### src/rtl/ac_match_ctrl.sv
// Aho-Corasick output-state detector: sequential scan of a loadable state table, one compare/cycle.
// Optional saturating hit counter (CNT_CLR / HIT_CNT) enabled by defining MATCH_CNT_EN.
module ac_match_ctrl #(
  parameter int unsigned StateW = 8,
  parameter int unsigned Depth  = 32,
  parameter int unsigned PosW   = 16,
  localparam int unsigned AddrW = $clog2(Depth),
  localparam int unsigned LimW  = AddrW + 1
) (
  input  logic              clk_i,
  input  logic              rst_ni,
  input  logic              en_i,
  input  logic              in_valid_i,
  output logic              in_rdy_o,
  input  logic [StateW-1:0] in_state_i,
  input  logic              cfg_we_i,
  input  logic [AddrW-1:0]  cfg_addr_i,
  input  logic [StateW-1:0] cfg_data_i,
  input  logic [LimW-1:0]   cfg_num_i,
  output logic              out_valid_o,
  input  logic              out_rdy_i,
  output logic              out_hit_o,
  output logic [AddrW-1:0]  out_idx_o,
  output logic [PosW-1:0]   out_pos_o,
`ifdef MATCH_CNT_EN
  input  logic              cnt_clr_i,
  output logic [15:0]       hit_cnt_o,
`endif
  output logic              busy_o
);

  typedef enum logic [1:0] {StIdle, StScan, StReport} state_e;

  state_e              state_q;
  logic [StateW-1:0]   tab_q [Depth];
  logic [StateW-1:0]   key_q;
  logic [LimW-1:0]     limit_q;
  logic [AddrW-1:0]    idx_q;
  logic [PosW-1:0]     pos_q;
  logic                out_valid_q;
  logic                out_hit_q;
  logic [AddrW-1:0]    out_idx_q;
  logic [PosW-1:0]     out_pos_q;

  logic                accept;
  logic [LimW-1:0]     limit_clamped;
  logic [StateW-1:0]   entry;
  logic                entry_hit;
  logic                last_entry;

  assign accept        = (state_q == StIdle) && en_i && in_valid_i;
  assign limit_clamped = (cfg_num_i > LimW'(Depth)) ? LimW'(Depth) : cfg_num_i;
  assign entry         = tab_q[idx_q];
  // All-ones entries mark unused slots and must never report a hit.
  assign entry_hit     = (entry == key_q) && (entry != {StateW{1'b1}});
  assign last_entry    = ({1'b0, idx_q} == (limit_q - LimW'(1)));

  always_ff @(posedge clk_i or negedge rst_ni) begin
    if (!rst_ni) begin
      state_q     <= StIdle;
      key_q       <= '0;
      limit_q     <= '0;
      idx_q       <= '0;
      pos_q       <= '0;
      out_valid_q <= 1'b0;
      out_hit_q   <= 1'b0;
      out_idx_q   <= '0;
      out_pos_q   <= '0;
      for (int i = 0; i < int'(Depth); i++) begin
        tab_q[i] <= '1;
      end
    end else begin
      unique case (state_q)
        StIdle: begin
          if (cfg_we_i) begin
            tab_q[cfg_addr_i] <= cfg_data_i;
          end
          if (accept) begin
            key_q     <= in_state_i;
            limit_q   <= limit_clamped;
            out_pos_q <= pos_q;
            pos_q     <= pos_q + PosW'(1);
            idx_q     <= '0;
            out_hit_q <= 1'b0;
            out_idx_q <= '0;
            if (limit_clamped == '0) begin
              state_q     <= StReport;
              out_valid_q <= 1'b1;
            end else begin
              state_q <= StScan;
            end
          end
        end
        StScan: begin
          if (entry_hit) begin
            out_hit_q   <= 1'b1;
            out_idx_q   <= idx_q;
            state_q     <= StReport;
            out_valid_q <= 1'b1;
          end else if (last_entry) begin
            state_q     <= StReport;
            out_valid_q <= 1'b1;
          end else begin
            idx_q <= idx_q + AddrW'(1);
          end
        end
        StReport: begin
          if (out_rdy_i) begin
            state_q     <= StIdle;
            out_valid_q <= 1'b0;
          end
        end
        default: state_q <= StIdle;
      endcase
    end
  end

  assign in_rdy_o    = (state_q == StIdle) && en_i;
  assign busy_o      = (state_q != StIdle);
  assign out_valid_o = out_valid_q;
  assign out_hit_o   = out_hit_q;
  assign out_idx_o   = out_idx_q;
  assign out_pos_o   = out_pos_q;

`ifdef MATCH_CNT_EN
  logic [15:0] hit_cnt_q;

  // Clear takes priority over a coincident hit handshake.
  always_ff @(posedge clk_i or negedge rst_ni) begin
    if (!rst_ni) begin
      hit_cnt_q <= '0;
    end else if (cnt_clr_i) begin
      hit_cnt_q <= '0;
    end else if (out_valid_q && out_rdy_i && out_hit_q && (hit_cnt_q != 16'hFFFF)) begin
      hit_cnt_q <= hit_cnt_q + 16'd1;
    end
  end

  assign hit_cnt_o = hit_cnt_q;
`endif

endmodule
### config.mk
export PLATFORM = ihp-sg13g2
export DESIGN_NAME = ac_match_ctrl
export DESIGN_NICKNAME = d
export VERILOG_FILES = /design/src/rtl/ac_match_ctrl.sv
export SDC_FILE = /design/constraint.sdc
export NUM_CORES = 1
export LEC_CHECK = 0
export ABC_AREA = 1
export BUFFER_PORTS_ARGS = -buffer_cell sg13g2_buf_2
export CELL_PAD_IN_SITES_DETAIL_PLACEMENT = 0
export CELL_PAD_IN_SITES_GLOBAL_PLACEMENT = 1
export CORE_MARGIN = 30
export CORE_UTILIZATION = 40
export CTS_BUF_LIST = sg13g2_buf_2 sg13g2_buf_4 sg13g2_buf_8
export DETAILED_ROUTE_END_ITERATION = 10
export GPL_TIMING_DRIVEN = 0
export PLACE_DENSITY_LB_ADDON = 0.1
export SLEW_MARGIN = 0
export SYNTH_ARGS = -nofsm -noshare
export SYNTH_HDL_FRONTEND = slang
export SYNTH_SLANG_ARGS = --single-unit
### constraint.sdc
create_clock -name clk_i -period 4.49 [get_ports clk_i]
set_input_delay 0.898 -clock clk_i [delete_from_list [all_inputs] [get_ports clk_i]]
set_output_delay 0.898 -clock clk_i [all_outputs]
set_load 0.02 [all_outputs]
# Yosys cells after proc, flatten, opt, wreduce, memory -nomap -nowiden
# Index checks and enable logic that the tools add are counted.
[word_totals]
ff_bits = 316
latchBits = 0
ram_bits = 0
romBits = 0
out_inout_bits = 25
word_cells = 105
mem_count = 0
[classes]
add_sub_neg = 3
multipliers = 0
div_mod_pow = 0
magnitude_cmp = 4
n_eq_ne = 12
n_shift = 0
muxes = 28
n_bitwise = 2
n_reduce_logical = 15
[ops]
columns = ["operator", "count"]
rows = [
  ["256-bit bitwise mux", 1],
  ["8-bit binary-select mux with 5-bit select", 1],
  ["8-bit demux with 5-bit select", 1],
  ["8-bit 2-to-1 mux", 3],
  ["5-bit 2-to-1 mux", 4],
  ["5-bit one-hot mux with 2 select lines", 2],
  ["16-bit by 1-bit adder with 16-bit output, second input constant", 1],
  ["6-bit greater-or-equal comparator, second input constant", 2],
  ["5-bit inverter with 6-bit output", 2],
  ["2-bit 2-to-1 mux", 5],
  ["2-bit != test, second input constant", 5],
  ["8-bit equality test", 1],
  ["8-bit != test, second input constant", 1],
  ["1-bit 2-to-1 mux", 7],
  ["5-bit by 6-bit equality test with 1-bit output", 1],
  ["6-bit greater-than comparator, second input constant", 1],
  ["6-bit logical NOT", 1],
  ["6-bit by 1-bit < comparator with 1-bit output, second input constant", 1],
  ["6-bit 2-to-1 mux", 1],
  ["2-bit one-hot mux with 3 select lines", 1],
  ["3-bit AND reduction", 2],
  ["6-bit by 1-bit subtractor with 6-bit output, second input constant", 1],
  ["5-bit by 1-bit adder with 5-bit output, second input constant", 1],
  ["5-bit AND reduction", 1],
  ["other kinds (12)", 17],
]

# Depth between registers and ports, before layout
# Gate-level depths: netlist of the first run.
[depth]
depth_word = 8
depth_mapped = 21
mapped_depth_nobuf = 19

# Worst setup path before layout of the first run
# No wires, ideal clock.
[synth_path]
path_type = "input port to flip-flop"
from = "input port en_i"
to = "register pos_q[14]"
arrival_ns = 1.976
required_ns = 4.367
slack_ns = 2.391
cell_stages = 9
n_path_buf = 1
path_cell_list = "nor2b_2 > nand2_1 > buf_4 > nor4_2 > nand3_1 > nor3_2 > nand3_1 > nor2_2 > xor2_1"
[synth_via]
elab_chain_len = 3
[synth_lines]
columns = ["element", "line_no", "rtl"]
rows = [
  ["start, declared", "12", "input logic en_i,"],
  ["1-bit logical AND (2 in series)", "51", "assign accept = (state_q == StIdle) && en_i && in_valid_i;"],
  ["2-bit AND reduction (no line)", "--", ""],
  ["end signal, assigned", "82", "pos_q <= pos_q + PosW'(1);"],
  ["end, declared", "39", "logic [PosW-1:0] pos_q;"],
]
# Every way passes these cells.
# A chain may end at the register's enable or synchronous reset.

# Worst setup path after layout of the first run
[layout_path]
from = "register idx_q[1]"
to = "register idx_q[4]"
[layout_via]
elab_chain_len = 8
elab_cells_between_ends = 15
[layout_lines]
columns = ["element", "line_no", "rtl"]
rows = [
  ["start, declared", "38", "logic [AddrW-1:0] idx_q;"],
  ["start signal, assigned", "104", "idx_q <= idx_q + AddrW'(1);"],
  ["5-bit inverter with 6-bit output (implied by the code)", "53", "assign entry = tab_q[idx_q];"],
  ["8-bit binary-select mux with 5-bit select", "53", ""],
  ["8-bit 2-to-1 mux (implied by the code) (2 in series)", "53", ""],
  ["8-bit equality test / 8-bit != test (equally long branches)", "55", "assign entry_hit = (entry == key_q) && (entry != {StateW{1'b1}});"],
  ["1-bit logical AND", "55", ""],
  ["2-bit != test (no line)", "--", ""],
  ["4-bit AND reduction (no line)", "--", ""],
]
# Several ways; a longest one is shown, not always the timed one. The select of a mux whose other input is x is not followed.

==> flow_metrics.py, run 1 <==
metrics = {
    "placement": {
        "placed_cell_area_um2": 30300,
        "dp_hpwl_um": 71500,
        "port_buffers": 46,
        "place.gp.congestion": 0.502,
    },
    "cts": {
        "clk_latency_ns": 0.31,
        "cts_setup_buffers": 0,
        "hold_buffers": 0,
        "cts_resized": 0,
        "clk_pin_slew_ns": 0.04,
        "clock_path_buffers": 3,
        "cts_tree": "built",
        "htreeDepth": 3,
        "root_buffer": "buf_8",
        "cts.sinks": 316,
        "cts-buffers-inserted": 49,
    },
    "drt": {
        "drc": 0,
        "firstDrtPassIters": 5,
        "wl_per_cell_um": 42.9,
        "wl_um": 91500,
        "avgViaCountPerCell": 6.73,
        "via_count": 14300,
        "ant_nets": 0,
        "drt_iter0_markers": 1056,
    },
    "setup_path": {
        "cp_num_buf_inv": 8,
        "path_cells": "buf_8, buf_1, nand2_2, buf_8, buf_1, inv_8, buf_1, buf_4, buf_1, a21oi_1, nand3_1, nand3_1, nand3_1, nand2_1, nor2_1, nand2_1, nor2_2, nand2_2, nand2_2, nand2_2, nand2_1, nand2_1",
        "cp-start-kind": "flip-flop",
        "end_kind": "flip-flop",
        "path_class": "flip-flop to flip-flop",
        "critical_path.max_fanout": 8,
        "critPathMaxStageDelay_ns": 0.33,
        "critPathSlowestCell": "buf_1",
        "crit_family": "buffers and inverters",
        "worstPathArrival_ns": 3.51,
        "cp.required_ns": 4.68,
    },
    "synthesis": {
        "muxShareOfSynthArea_pct": 0.127,
        "synth_cell_types": 32,
        "synth_compound_area_share_pct": 13.3,
        "synth_nets": 1900,
        "synth_comb_area_leader": "simple AND/OR/NAND/NOR gates",
        "yosys.area_share.simple_pct": 23.2,
        "synth.cell_area_um2": 28600,
        "yosysWarnings": 1,
        "synthFlopType": "dfrbpq_1",
        "ys_seq_elements": 316,
        "synth_top_area_share_pct": 54.0,
        "ys_seq_area_share_pct": 54.0,
        "syn-instance-count": 1867,
        "synth_top_area_cell": "dfrbpq_1",
        "synthTopCellsByArea": "dfrbpq_1 (54%), nand2_1 (12%), o21ai_1 (10%), nor2_1 (4.2%), nand3_1 (4.0%)",
        "avgSynthCellArea_um2": 15.3,
        "synthXorXnorAreaFrac_pct": 1.01,
    },
    "layout": {
        "fin_util_pct": 44.5,
        "drive_gt1_share_pct": 8.40,
        "final_nets": 2165,
        "postLayoutCellArea_um2": 31500,
        "insertedDiodeCount": 0,
        "final_cell_mix": "nand2_1 (479), o21ai_1 (323), dfrbpq_1 (316), buf_1 (251), nor2_1 (167)",
        "final_common_cell": "nand2_1",
        "area_growth_pct": 9.79,
    },
    "grt": {
        "grt_overflow": 0,
        "antenna_found_initial": 2,
        "grt_pass1_wl_um": 127000,
        "grt_pass1_vias": 14200,
        "track_usage_pct": 11.0,
        "grt_max_degree": 9,
    },
    "pwr": {
        "p_seq_share_pct": 54.1,
        "p_leak_nw": 2580,
        "p_int_w": 0.00659,
        "p_sw_w": 0.00282,
        "powerDensity_nw_per_um2": 299,
        "swShare_pct": 30.0,
        "clkPwrFrac_pct": 16.6,
        "vdd_drop_max_mv": 5.00,
        "p_comb_share_pct": 29.3,
    },
    "run_status": {
        "outcome": "finished, final reports clean",
    },
    "sta": {
        "worst_pin_slew_ns": 0.624,
        "final_hold_viol_count": 0,
        "timing.final.crit_period_ns": 3.32,
        "layout_worst_path_cycle_share_pct": 74.0,
        "fmax_ghz": 0.301,
        "rsz0062_at_grt": "no",
        "clock_skew_ns": 0.0120,
        "setup_viol": 0,
        "timing.slew.headroom_pct": 75.1,
        "tns_ns": 0,
        "fanout_violations": 0,
        "final_max_slew_viol_count": 0,
    },
    "die": {
        "num_io_pins": 58,
        "tap_cells": 0,
        "die_x_um": 328,
        "chipHeight_um": 328,
        "core_area_um2": 70700,
        "fp-row-count": 70,
        "dieArea_um2": 107000,
        "start_util_pct": 40.5,
    },
    "flow_run": {
        "drv_cap": 0,
    },
    "hold_path": {
        "min_path_type": "flip-flop to flip-flop",
    },
}
## per-stage QoR
stage,worst slack [ns],total power (W),cells,hold slack (ns)
2_1_floorplan,2.39,0.00665,1867,0.256
3_3_place_gp,-0.748,0.00769,1913,0.267
3_5_place_dp,1.22,0.00785,2081,0.275
4_1_cts,1.22,0.00938,2131,0.285
5_1_grt,0.917,0.00981,2131,0.299
6_report,1.17,0.00941,2131,0.284
## flip-flops by register name, indices dropped and copies added, names as in the netlist
signal and flops:
key_q 8, pos_q 16, state_q 2, tab_q 256, out_pos_o 16, idx_q 5
limit_q 6, out_idx_o 5, out_hit_o 1, out_valid_o 1
## cell usage after synthesis, types with 2 or more instances
cell        n
a21oi_1    92
a21oi_2     2
a22oi_1     2
buf_1      83
buf_16      2
buf_2       2
buf_4      15
buf_8      30
dfrbpq_1  316
inv_1     117
inv_4       4
inv_8       3
mux2_1      2
nand2_1   479
nand2_2     9
nand2b_1   29
nand3_1   125
nand3b_1    2
nor2_1    167
nor2_2     12
nor2b_1     5
nor3_1     17
nor4_1      3
o21ai_1   323
xnor2_1    18
xor2_1      2
## layout make-up
class / instances / area [um^2]
flip-flops and latches: 316 / 15500
repair buffers: 214 / 1640
inverters: 125 / 742
plain buffers: 132 / 1640
clock buffers: 49 / 1160
clock inverters: 1 / 10.9
fillers: 4402 / 39300
multi-input cells: 1294 / 10800
## power groups by stage
stage / registers (W) / clock network [W] / logic, W
floorplan: 0.00508 / 0 / 0.00157
detailed placement: 0.00513 / 0 / 0.00272
global route: 0.00514 / 0.00166 / 0.00301
finish: 0.00509 / 0.00156 / 0.00276
CTS: 0.00509 / 0.00156 / 0.00273
global placement: 0.00516 / 0 / 0.00252
## logic make-up after synthesis
group	Yosys count
buffers and inverters	257
multiplexers	2
AO/OA/AOI/OAI	419
AND/OR/NAND/NOR	853
XOR/XNOR	20
flip-flops	316
## worst paths after layout
path | start | endpoint | slack [ns] | cells after the start
min in group asynchronous | rst_ni | tab_q[9] | 1.08 | 2
setup / recovery | idx_q[1] | idx_q[4] | 1.17 | 22
max in group asynchronous | rst_ni | tab_q[250] | 2.36 | 6
hold reg to reg | pos_q[14] | pos_q[14] | 0.28 | 1
setup reg to reg | idx_q[1] | idx_q[4] | 1.17 | 22
hold / removal | pos_q[14] | pos_q[14] | 0.28 | 1
## routing by layer
metal   vias to the layer above  GRT usage (%)  share of wire [%]  routed length (um)
Metal1                     6854              -                  -                   -
Metal2                     6955           25.4                 47               43100
Metal3                      510           18.3                 46               42000
Metal4                       16           1.11                6.7                6100
Metal5                        -         0.0542               0.30                 271
## worst reg2reg max path, delay by kind of cell (launching register included)
| family | cells | stage delay, ns |
|---|---|---|
| flops | 1 | 0.21 |
| compound gates | 1 | 0.12 |
| simple gates | 13 | 1.27 |
| buf+inv | 8 | 1.60 |
Power figures use the tool's default switching activity.
==> run 2, diff against run 1 <==
==> constraint.sdc (replaced) <==
create_clock -name clk_i -period 2.9 [get_ports clk_i]
set_input_delay 0.58 -clock clk_i [delete_from_list [all_inputs] [get_ports clk_i]]
set_output_delay 0.58 -clock clk_i [all_outputs]
set_load 0.02 [all_outputs]
==> flow_metrics.py, run 2 (synthesized netlist as in run 1, its figures left out) <==
metrics = {
    "setup_path": {
        "critical_path.max_fanout": 8,
        "r2r_end": "idx_q[4]",
        "r2r_cells": 20,
        "reg2reg_slack_ns": 0.19,
        "cp-start-kind": "flip-flop",
        "worstPathArrival_ns": 2.90,
        "end_kind": "flip-flop",
        "r2r-start": "idx_q[2]",
        "cp.required_ns": 3.09,
        "path_class": "flip-flop to flip-flop",
        "critPathLaunch": "idx_q[2]",
    },
    "pwr": {
        "p_leak_nw": 2580,
        "powerDensity_nw_per_um2": 464,
        "vdd_drop_max_mv": 7.73,
    },
    "run_status": {
        "outcome": "finished, final reports clean",
    },
    "grt": {
        "track_usage_pct": 11.0,
        "grt_max_degree": 9,
        "antenna_found_initial": 1,
        "grt_pass1_wl_um": 127000,
        "grt_overflow": 0,
        "grt_pass1_vias": 14200,
    },
    "layout": {
        "drive_gt1_share_pct": 9.52,
        "final_common_cell": "nand2_1",
        "final_cell_mix": "nand2_1 (479), o21ai_1 (323), dfrbpq_1 (316), buf_1 (228), nor2_1 (167)",
        "area_growth_pct": 10.1,
        "fin_cells": 2132,
        "top_register": "tab_q",
        "final_nets": 2166,
        "fin_util_pct": 44.6,
        "fillerInstances": 4402,
        "insertedDiodeCount": 0,
        "largest_reg_flops": 256,
    },
    "drt": {
        "firstDrtPassIters": 5,
        "drc": 0,
        "wl_um": 91600,
        "drt_iter0_markers": 1081,
        "via_count": 14400,
        "wl_per_cell_um": 43.0,
        "avgViaCountPerCell": 6.76,
        "ant_nets": 0,
    },
    "die": {
        "die_x_um": 328,
        "start_util_pct": 40.5,
        "fp-row-count": 70,
        "chipHeight_um": 328,
        "dieArea_um2": 107000,
        "num_io_pins": 58,
        "tap_cells": 0,
        "core_area_um2": 70700,
    },
    "sta": {
        "timing.final.crit_period_ns": 2.71,
        "fmax_ghz": 0.369,
        "final_max_slew_viol_count": 0,
        "rsz0062_at_grt": "no",
        "worst_pin_slew_ns": 0.573,
        "timing.slew.headroom_pct": 77.2,
        "setup_viol": 0,
        "final_hold_viol_count": 0,
        "whs_ns": 0.283,
        "layout_worst_path_cycle_share_pct": 93.3,
        "fanout_violations": 0,
        "setup_slack_ns": 0.193,
        "clock_skew_ns": 0.0151,
    },
    "placement": {
        "port_buffers": 46,
        "dpl_worst_slack_ns": -0.368,
        "dp_hpwl_um": 71500,
        "place.gp.congestion": 0.502,
        "dp.cells": 2081,
    },
    "hold_path": {
        "min-delay-start": "pos_q[13]",
        "holdPathEnd": "pos_q[13]",
        "min_path_type": "flip-flop to flip-flop",
        "hold_depth": 1,
    },
    "cts": {
        "cts_tree": "built",
        "root_buffer": "buf_8",
        "clock_path_buffers": 3,
        "hold_buffers": 0,
        "cts.sinks": 316,
        "clk_latency_ns": 0.32,
        "cts-buffers-inserted": 49,
        "htreeDepth": 3,
        "clk_pin_slew_ns": 0.04,
    },
    "flow_run": {
        "drv_cap": 0,
    },
}
-- run 2: changes by cell type in the layout (fill, tap and decap cells not counted) --
cell / change
buf_4: +5
buf_2: +19
buf_1: -23
-- run 2: what timing repair did --
action / 4_1_cts / 5_1_grt
cloned: 0 / 0
setup buffers: 0 / 1
setup endpoints to repair: 14 / 14
pin swaps: 0 / 3
hold endpoints to repair: 0 / 0
resized for setup: 8 / 19
-- run 2: through the flow --
stage / TNS (ns) / power (W) / area, um^2
after floorplan: 0 / 0.0103 / 28600
after global placement: -583.34 / 0.0119 / 29100
after detailed placement: -4.25 / 0.0122 / 30300
after CTS: 0 / 0.0145 / 31500
after global routing: 0 / 0.0152 / 31500
final: 0 / 0.0146 / 31500
-- run 2: where the power goes --
part	total, W	internal (W)	switching [W]
combinational	0.00431	0.00151	0.00280
sequential	0.00788	0.00747	0.000409
clock	0.00243	0.00125	0.00118
total	0.0146	0.0102	0.00439
-- run 2: worst max-delay path by stage --
| stage | to | slack (ns) | depth (start not counted) |
|---|---|---|---|
| final | idx_q[4] | 0.19 | 20 |
| after CTS | idx_q[4] | 0.02 | 22 |
| after detailed placement | idx_q[4] | -0.37 | 22 |
| after floorplan | pos_q[14] | 1.12 | 9 |
| after global routing | idx_q[4] | 0.001 | 22 |
| after global placement | tab_q[153] | -2.02 | 1 |
-- run 2: routing by layer --
metal   track usage [%]  wire, um
Metal5           0.0542       334
Metal4             1.09      5650
Metal3             18.3     42100
Metal2             25.4     43500
-- run 2: worst max-delay path: stages (launching register included) --
cell      delay (ns)
dfrbpq_1        0.21
buf_16          0.10
buf_8           0.08
buf_1           0.27
buf_8           0.17
buf_2           0.19
o21ai_1         0.10
a21oi_1         0.14
nand3_1         0.26
nand3_1         0.16
nand2_1         0.10
nand2_1         0.05
nand2_1         0.05
nor2_1          0.07
nand2_1         0.07
nor2_2          0.13
nand2_2         0.10
nand2_2         0.12
nand2_2         0.11
nand2_1         0.06
nand2_1         0.06
-- run 2: final cells by class --
cell class	count	area, um^2	area share [%]
multi-input cells	1294	10800	34.2
plain buffers	132	1640	5.19
flip-flops and latches	316	15500	49.1
clock inverters	1	10.9	0.0345
repair buffers	215	1710	5.44
clock buffers	49	1160	3.67
inverters	125	742	2.35
==> run 3, diff against run 2 <==
--- a/config.mk
+++ b/config.mk
@@ -10,10 +10,9 @@
 export CELL_PAD_IN_SITES_DETAIL_PLACEMENT = 0
 export CELL_PAD_IN_SITES_GLOBAL_PLACEMENT = 1
 export CORE_MARGIN = 30
-export CORE_UTILIZATION = 40
+export CORE_UTILIZATION = 41
 export CTS_BUF_LIST = sg13g2_buf_2 sg13g2_buf_4 sg13g2_buf_8
 export DETAILED_ROUTE_END_ITERATION = 10
-export GPL_TIMING_DRIVEN = 0
 export PLACE_DENSITY_LB_ADDON = 0.1
 export SLEW_MARGIN = 0
 export SYNTH_ARGS = -nofsm -noshare
==> flow_metrics.py, run 3 (synthesized netlist as in run 1, its figures left out) <==
metrics = {
    "cts": {
        "clk_latency_ns": 0.31,
        "cts_tree": "built",
        "cts_resized": 0,
        "clock_path_buffers": 3,
        "cts.sinks": 316,
        "cts_setup_buffers": 0,
        "htreeDepth": 3,
        "root_buffer": "buf_8",
        "clk_pin_slew_ns": 0.03,
        "hold_buffers": 0,
        "cts-buffers-inserted": 49,
    },
    "sta": {
        "whs_ns": 0.276,
        "rsz0062_at_grt": "no",
        "final_hold_viol_count": 0,
        "setup_viol": 0,
        "fmax_ghz": 0.398,
        "final_max_slew_viol_count": 0,
        "clock_skew_ns": 0.0111,
        "fanout_violations": 0,
        "worst_pin_slew_ns": 0.671,
        "layout_worst_path_cycle_share_pct": 86.7,
        "tns_ns": 0,
        "timing.slew.headroom_pct": 73.3,
        "timing.final.crit_period_ns": 2.51,
    },
    "hold_path": {
        "min_path_type": "flip-flop to flip-flop",
    },
    "setup_path": {
        "worstPathArrival_ns": 2.70,
        "cp-start-kind": "flip-flop",
        "cp_num_buf_inv": 3,
        "path_common_cell": "nand2_1",
        "cp.required_ns": 3.08,
        "path_cells": "buf_1, buf_1, buf_1, nor2_1, a21oi_1, nor2_1, nor2_1, nand3_1, nand3_1, nand2_1, nand2_1, nand2_1, nor2_1, nand2_1, nor2_2, nand3_1, nand3_1, nand2_1",
        "critPathSlowestCell": "dfrbpq_1",
        "crit_family": "simple AND/OR/NAND/NOR gates",
        "critical_path.max_fanout": 8,
        "end_kind": "flip-flop",
        "critPathMaxStageDelay_ns": 0.38,
        "path_class": "flip-flop to flip-flop",
    },
    "grt": {
        "use_metal2_pct": 19.0,
        "grt_pass1_wl_um": 100000,
        "busiest_layer": "Metal2",
        "grt_overflow": 0,
        "globalRoutemetal3Util_pct": 14.2,
        "use_metal4_pct": 0.0597,
        "track_usage_pct": 8.21,
        "grt_max_degree": 9,
        "antenna_found_initial": 0,
        "grt_pass1_vias": 13400,
    },
    "drt": {
        "drc": 0,
        "avgViaCountPerCell": 6.22,
        "via_count": 13000,
        "wl_um": 67000,
        "ant_nets": 0,
        "drt_iter0_markers": 534,
        "firstDrtPassIters": 4,
        "wl_per_cell_um": 32.1,
    },
    "pwr": {
        "p_leak_nw": 2510,
        "vdd_drop_max_mv": 9.62,
        "powerDensity_nw_per_um2": 442,
    },
    "layout": {
        "area_growth_pct": 6.74,
        "drive_gt1_share_pct": 7.70,
        "final_nets": 2124,
        "top_register": "tab_q",
        "insertedDiodeCount": 0,
        "final_common_cell": "nand2_1",
        "final_cell_mix": "nand2_1 (479), o21ai_1 (323), dfrbpq_1 (316), buf_1 (228), nor2_1 (167)",
        "seq_area_um2": 15500,
        "largest_reg_flops": 256,
        "fin_cells": 2091,
        "fillerInstances": 4251,
        "multiInputGateArea_um2": 10800,
    },
    "run_status": {
        "outcome": "finished, final reports clean",
    },
    "die": {
        "start_util_pct": 41.6,
        "die_x_um": 324,
        "num_io_pins": 58,
        "chipHeight_um": 324,
        "core_area_um2": 68900,
        "fp-row-count": 69,
        "tap_cells": 0,
        "dieArea_um2": 105000,
    },
    "placement": {
        "place.gp.congestion": 0.492,
        "dp_hpwl_um": 52400,
        "dp.cells": 2040,
        "port_buffers": 57,
    },
    "flow_run": {
        "drv_cap": 0,
    },
}
-- run 3: changes by cell type in the layout (fill, tap and decap cells not counted), sizes merged --
cell / change
buf: -41
-- run 3: path summary, 6_finish.rpt --
path | from | endpoint | slack [ns] | cells past startpoint
setup / recovery | idx_q[2] | out_idx_o[3] | 0.39 | 18
hold / removal | pos_q[14] | pos_q[14] | 0.28 | 1
setup reg to reg | idx_q[2] | out_idx_o[3] | 0.39 | 18
hold reg to reg | pos_q[14] | pos_q[14] | 0.28 | 1
max in group asynchronous | rst_ni | tab_q[52] | 1.53 | 5
min in group asynchronous | rst_ni | tab_q[136] | 0.71 | 2
-- run 3: cell type report --
class                           instances  area share [%]
Clock inverter                          1          0.0178
Sequential cell                       316            50.6
Timing Repair Buffer                  305            7.79
Clock buffer                           50            3.86
Inverter                              125            2.43
Multi-Input combinational cell       1294            35.3
-- run 3: power breakdown --
part	total [W]	switching [W]	internal [W]
registers	0.00791	0.000435	0.00747
clock network	0.00239	0.00111	0.00127
logic	0.00323	0.00209	0.00114
total	0.0135	0.00364	0.00989
-- run 3: metrics by stage --
step	util [%]	instance area [um^2]	total power (W)	setup WS (ns)
final	44.4	30600	0.0135	0.387
after floorplan	-	28600	0.0103	1.12
after global routing	44.4	30600	0.0142	0.0492
after detailed placement	42.7	29400	0.0112	0.334
after CTS	44.4	30600	0.0136	0.325
after global placement	42.7	29400	0.0112	0.340
-- run 3: layer usage --
| layer | wire (um) | vias to the layer above |
|---|---|---|
| Metal5 | 0 | - |
| Metal4 | 1050 | 0 |
| Metal3 | 32100 | 142 |
| Metal2 | 33900 | 6110 |
| Metal1 | - | 6744 |
